===== src/rtl/store_buffer.sv =====
// -----------------------------------------------------------------------------
// store_buffer
//
// Load/store front end placed directly in front of a single-ported Memory.
// Stores are queued in a small in-order FIFO and drained one per cycle to the
// port. Loads use the port directly when no buffered store overlaps their
// bytes. Load data is sign- or zero-extended and returned one cycle after the
// load is accepted.
//
// Parameters
//   DEPTH         number of store entries (power of two, >= 2)
//
// Ports
//   clk           clock, rising edge
//   rst_n         asynchronous active-low reset
//   st_valid      store request            st_ready   store accepted (not full)
//   st_addr       store byte address       st_data    LSB-aligned store data
//   st_length     0=byte 1=half 2=word (>=3 treated as word)
//   ld_valid      load request             ld_ready   load accepted this cycle
//   ld_addr       load byte address        ld_length  same encoding as st_length
//   ld_unsigned   1 = zero-extend
//   ld_rvalid     one-cycle pulse, ld_rdata valid
//   ld_rdata      extended load result
//   mem_hold      port owned by another master this cycle
//   sb_empty      no buffered stores
//   address, wr_data, wr_enable, write_length   to Memory
//   read_data     from Memory (combinational, little-endian)
// -----------------------------------------------------------------------------
module store_buffer #(
  parameter int DEPTH = 4
) (
  input  logic        clk,
  input  logic        rst_n,
  input  logic        st_valid,
  output logic        st_ready,
  input  logic [31:0] st_addr,
  input  logic [31:0] st_data,
  input  logic [2:0]  st_length,
  input  logic        ld_valid,
  output logic        ld_ready,
  input  logic [31:0] ld_addr,
  input  logic [2:0]  ld_length,
  input  logic        ld_unsigned,
  output logic        ld_rvalid,
  output logic [31:0] ld_rdata,
  input  logic        mem_hold,
  output logic        sb_empty,
  output logic [31:0] address,
  output logic [31:0] wr_data,
  output logic        wr_enable,
  output logic [2:0]  write_length,
  input  logic [31:0] read_data
);

  localparam int AW = $clog2(DEPTH);
  localparam int CW = AW + 1;

  // Entry storage (datapath only, never needs a reset value).
  logic [31:0]   ent_addr_r [DEPTH];
  logic [31:0]   ent_data_r [DEPTH];
  logic [1:0]    ent_len_r  [DEPTH];

  logic [AW-1:0] wr_ptr_r;
  logic [AW-1:0] rd_ptr_r;
  logic [CW-1:0] count_r;

  logic          full_s;
  logic          empty_s;
  logic          overlap_s;
  logic          st_fire_s;
  logic          ld_fire_s;
  logic          drain_s;
  logic [32:0]   ld_end_s;
  logic [31:0]   ld_ext_s;

  logic          ld_rvalid_r;
  logic [31:0]   ld_rdata_r;

  // Sizes >= 3 collapse to a word access.
  function automatic logic [1:0] norm_len(input logic [2:0] len);
    logic [1:0] r;
    if (len >= 3'd3) begin
      r = 2'd2;
    end else begin
      r = len[1:0];
    end
    return r;
  endfunction

  // Last byte address of an access, kept in 33 bits so the range cannot wrap.
  function automatic logic [32:0] span_end(input logic [31:0] a, input logic [1:0] len);
    logic [32:0] r;
    case (len)
      2'd0:    r = {1'b0, a};
      2'd1:    r = {1'b0, a} + 33'd1;
      default: r = {1'b0, a} + 33'd3;
    endcase
    return r;
  endfunction

  // Sign/zero extension of the raw little-endian memory word.
  function automatic logic [31:0] extend(input logic [31:0] d, input logic [1:0] len,
                                         input logic uns);
    logic [31:0] r;
    case (len)
      2'd0: begin
        if (uns) begin
          r = {24'd0, d[7:0]};
        end else begin
          r = {{24{d[7]}}, d[7:0]};
        end
      end
      2'd1: begin
        if (uns) begin
          r = {16'd0, d[15:0]};
        end else begin
          r = {{16{d[15]}}, d[15:0]};
        end
      end
      default: r = d;
    endcase
    return r;
  endfunction

  assign full_s   = (count_r == CW'(DEPTH));
  assign empty_s  = (count_r == {CW{1'b0}});
  assign ld_end_s = span_end(ld_addr, norm_len(ld_length));
  assign ld_ext_s = extend(read_data, norm_len(ld_length), ld_unsigned);

  // Overlap search: a slot is live when its distance from the head is below count.
  always_comb begin
    overlap_s = 1'b0;
    for (int i = 0; i < DEPTH; i++) begin
      if ({1'b0, AW'(i) - rd_ptr_r} < count_r) begin
        if (({1'b0, ent_addr_r[i]} <= ld_end_s) &&
            ({1'b0, ld_addr} <= span_end(ent_addr_r[i], ent_len_r[i]))) begin
          overlap_s = 1'b1;
        end else begin
          overlap_s = overlap_s;
        end
      end else begin
        overlap_s = overlap_s;
      end
    end
  end

  // Handshakes and port arbitration: hold > load > drain > idle.
  always_comb begin
    st_fire_s = st_valid && !full_s;
    ld_ready  = !mem_hold && !st_valid && !full_s && !overlap_s;
    ld_fire_s = ld_valid && ld_ready;
    if (mem_hold || ld_fire_s || empty_s) begin
      drain_s = 1'b0;
    end else begin
      drain_s = 1'b1;
    end
  end

  // Memory port drive: head entry by default, load address on a read cycle.
  always_comb begin
    wr_data      = ent_data_r[rd_ptr_r];
    write_length = {1'b0, ent_len_r[rd_ptr_r]};
    wr_enable    = drain_s;
    if (ld_fire_s) begin
      address = ld_addr;
    end else begin
      address = ent_addr_r[rd_ptr_r];
    end
  end

  // Entry write on store acceptance.
  always_ff @(posedge clk) begin
    if (st_fire_s) begin
      ent_addr_r[wr_ptr_r] <= st_addr;
      ent_data_r[wr_ptr_r] <= st_data;
      ent_len_r[wr_ptr_r]  <= norm_len(st_length);
    end
  end

  // FIFO pointers and occupancy; simultaneous push and drain keeps count.
  always_ff @(posedge clk or negedge rst_n) begin
    if (!rst_n) begin
      wr_ptr_r <= {AW{1'b0}};
      rd_ptr_r <= {AW{1'b0}};
      count_r  <= {CW{1'b0}};
    end else begin
      if (st_fire_s) begin
        wr_ptr_r <= wr_ptr_r + AW'(1);
      end
      if (drain_s) begin
        rd_ptr_r <= rd_ptr_r + AW'(1);
      end
      case ({st_fire_s, drain_s})
        2'b10:   count_r <= count_r + CW'(1);
        2'b01:   count_r <= count_r - CW'(1);
        default: count_r <= count_r;
      endcase
    end
  end

  // Load response register: data captured at the edge ending the read cycle.
  always_ff @(posedge clk or negedge rst_n) begin
    if (!rst_n) begin
      ld_rvalid_r <= 1'b0;
      ld_rdata_r  <= 32'd0;
    end else begin
      ld_rvalid_r <= ld_fire_s;
      if (ld_fire_s) begin
        ld_rdata_r <= ld_ext_s;
      end
    end
  end

  assign st_ready  = !full_s;
  assign sb_empty  = empty_s;
  assign ld_rvalid = ld_rvalid_r;
  assign ld_rdata  = ld_rdata_r;

endmodule

===== config.mk =====
export PLATFORM = ihp-sg13g2
export DESIGN_NAME = store_buffer
export DESIGN_NICKNAME = d
export VERILOG_FILES = /design/src/rtl/store_buffer.sv
export SDC_FILE = /design/constraint.sdc
export NUM_CORES = 1
export LEC_CHECK = 0
export ABC_AREA = 1
export BUFFER_PORTS_ARGS = -buffer_cell sg13g2_buf_4
export CAP_MARGIN = 20
export CORE_UTILIZATION = 66
export CTS_CLUSTER_SIZE = 5
export DETAILED_ROUTE_END_ITERATION = 10
export GPL_TIMING_DRIVEN = 0
export PLACE_DENSITY = 0.89
export RECOVER_POWER = 25
export SLEW_MARGIN = 20
export SYNTH_ARGS = -nofsm -noshare
export SYNTH_HDL_FRONTEND = slang
export SYNTH_SLANG_ARGS = --single-unit

===== constraint.sdc =====
create_clock -name clk -period 11.39 [get_ports clk]
set_clock_uncertainty 0.15 [all_clocks]
set_input_delay 1.7085 -clock clk [delete_from_list [all_inputs] [get_ports clk]]
set_output_delay 1.7085 -clock clk [all_outputs]
set_load 0.02 [all_outputs]

==> results.md <==
- Min Tclk post-route: 8.91 ns
- Worst Tran Pin Value: about 0.46 ns
- LEAKAGE: between 1000 and 1500 nW
- CP Capture Type: output port
- Height of the chip: slightly below 300 µm
- Number of antenna violations at the first check in global routing: 0
- Ys flop type: dfrbpq_1
- Placement Cell Area: 0.0485 mm²
- Root Driver: buf_8
- Layout net count: 4,432
- Core area: between 0.06 and 0.07 mm²
- CP max-delay cell: buf_1
- Cell variety after synth: 37
- Antenna-violating nets left: 0
- Post CTS Setup Buffer Count: 0
- Post-synthesis register bit count: 304
- CTS max path bufs: 3
- CP peak stage delay: about 0.37 ns
- Final worst-path cycle share: 78.3%
- Top-area cell type share of the netlist area: 35.1%
- Total congestion overflow: 0
- WP data required: around 9.5 ns
- Final setup fails: 0
- Crit path max fanout: 8
- Total Routing Usage GR: 21.5%
- Initial Utilization: between 60% and 70%
- Routed len/inst: 32.9 µm
- Pins Over Slew Limit: 0
- Number of top-level pins: 244
- Mapped Cells: 3,594
- Startpoint types: primary input
- Row count: 66
- Iter 0 DRT Violations: about 3,700
- CTS sink count: 304
- Share of cells above drive strength 1: under 10%
- Setup TNS: 0 ns
- Rel. slew slack: 81.5%
- # diodes: 0
- Tap cells: 0
- Port bufs: 216
- Total CTS buffers: 78
- Synth area leader: dfrbpq_1
- Crit Path Category: in2out
- Largest net degree at the start of global routing: 17
- Top cells by area, synth: dfrbpq_1 35%, nand2_1 13%, o21ai_1 8.3%, nor2_1 7.7%, a21oi_1 6.8%
- Hold Crit Class: reg2reg
- Max-fanout violation count: 1
- Vias per cell: 6.86
- DRC: 0
- Seq/Total Area, Yosys: approximately a third
- Hold Buf Count CTS: 0
- Power Density: 133 mW/mm²
- Final Cell Area: 0.0519 mm²
- Post-cts gate resize count: 0
- Yosys Warn Count: 1
- First-pass GRT wire length: 205,000 µm
- Die Wd: 289 µm
- Number of global-route vias before repair: 26,610
- Dpl ws: approximately 2.8 ns
- Clk slew on worst S/H paths: 0.02 ns
- Syn Area/Cell: 11.8 µm²
- Final Hold Viols: 0
- Clk Latency, worst-skew pair: roughly 0.42 ns
- Worst setup margin: between 2 and 2.5 ns
- RSZ-0062 raised after global routing: no
- Via Count: 29,447
- Status: finished, violations left
- Mapped cell area: 0.0424 mm²
- Die area: approximately 0.083 mm²
- CP arrival: 7.05 ns
- GP Congestion: 0.584
- H-Tree Level Count: 4
- Detailed Route WL: between 100,000 and 150,000 µm
- DRT Pass-1 Iters: 5
- Upper clock frequency limit: ~110 MHz
- Syn-to-layout area delta: 22.3%
- Max-Cap Viols: 0
- Pwr Total: 0.00688 W
- CTS tree: done
- Failing checks: fanout limit
- Max VDD drop: 4450 µV
- DPL Wire Length: 105,000 µm
## cell usage after synthesis (2+ instances only)
master / count
a21o_1: 16
a21oi_1: 319
a21oi_2: 3
a22oi_1: 65
and2_1: 26
and3_1: 5
buf_1: 224
buf_2: 33
buf_4: 12
buf_8: 8
dfrbpq_1: 304
inv_1: 388
inv_2: 5
mux2_1: 29
nand2_1: 733
nand2_2: 26
nand2b_1: 49
nand3_1: 137
nand3b_1: 15
nand4_1: 50
nor2_1: 451
nor2_2: 9
nor2b_1: 36
nor3_1: 90
nor3_2: 7
nor4_1: 30
o21ai_1: 390
or2_1: 4
xnor2_1: 121
xor2_1: 2
## worst max-delay path: cells and delay by family
kind            cells  cell delay, ns
compound gates      2            0.31
buf+inv            13            2.01
simple gates       22            3.05
## cells by family after synthesis
logic type / Yosys count / share of synthesized area, %
simple gates: 1671 / 31.5
compound gates: 793 / 17.4
buf+inv: 672 / 10.5
flops: 304 / 35.1
xor+xnor: 123 / 4.21
mux: 29 / 1.24
other cells: 2 / 0.0342
## final cells by class
class / count / area [µm²]
Clock buffer: 81 / 3650
Tie cell: 265 / 1920
Buffer: 277 / 2290
Timing Repair Buffer: 355 / 3900
Sequential cell: 304 / 14900
Inverter: 395 / 2180
Fill cell: 2631 / 11200
Clock inverter: 1 / 5.44
Multi-Input combinational cell: 2616 / 23100
## sequential cells by signal, summed over array words and instances, names as in the netlist
signal and flops:
ld_rvalid 1, count_r 3, wr_ptr_r 2, rd_ptr_r 2, ent_len_r 8, ent_data_r 128, ent_addr_r 128, ld_rdata 32
## layout by cell type, fill, tap and decap left out, types with 15 or more instances in the layout
master,netlist,final
a21o_1,16,16
a21oi_1,319,319
a22oi_1,65,65
and2_1,26,26
buf_1,224,397
buf_16,0,80
buf_2,33,33
buf_4,12,193
dfrbpq_1,304,304
inv_1,388,389
mux2_1,29,29
nand2_1,733,733
nand2_2,26,26
nand2b_1,49,49
nand3_1,137,137
nand3b_1,15,15
nand4_1,50,50
nor2_1,451,451
nor2b_1,36,36
nor3_1,90,90
nor4_1,30,30
o21ai_1,390,390
tiehi,1,264
xnor2_1,121,121
## metal layers
metal	routed length [µm]	track usage, %
Metal5	934	0.0614
Metal4	25100	4.54
Metal3	57600	31.5
Metal2	57600	52.8
## per-stage QoR
step                cells  util (%)  hold slack (ns)
finish               4294      82.2            0.145
global route         4294      82.2            0.159
CTS                  4294      82.6            0.141
detailed placement   4212      76.8            0.133
global placement     4073      75.2            0.127
floorplan            3857         -            0.118
## power by group
part | internal, W | switching (W)
logic | 0.00105 | 0.00205
registers | 0.00214 | 0.000180
clock network | 0.00102 | 0.000441
total | 0.00421 | 0.00267
## path summary, 6_finish.rpt
path	from	depth (start not counted)	end	slack [ns]
setup / recovery	ld_length[1]	37	address[0]	2.48
hold / removal	ent_data_r[0][17]	2	ent_data_r[0][17]	0.15
setup reg to reg	ent_len_r[1][0]	32	ld_rdata[10]	5.92
hold reg to reg	ent_data_r[0][17]	2	ent_data_r[0][17]	0.15
max in group asynchronous	rst_n	4	ld_rdata[6]	8.95
min in group asynchronous	rst_n	3	ld_rdata[18]	1.86
Note: power is estimated with default switching activity, not from simulation.
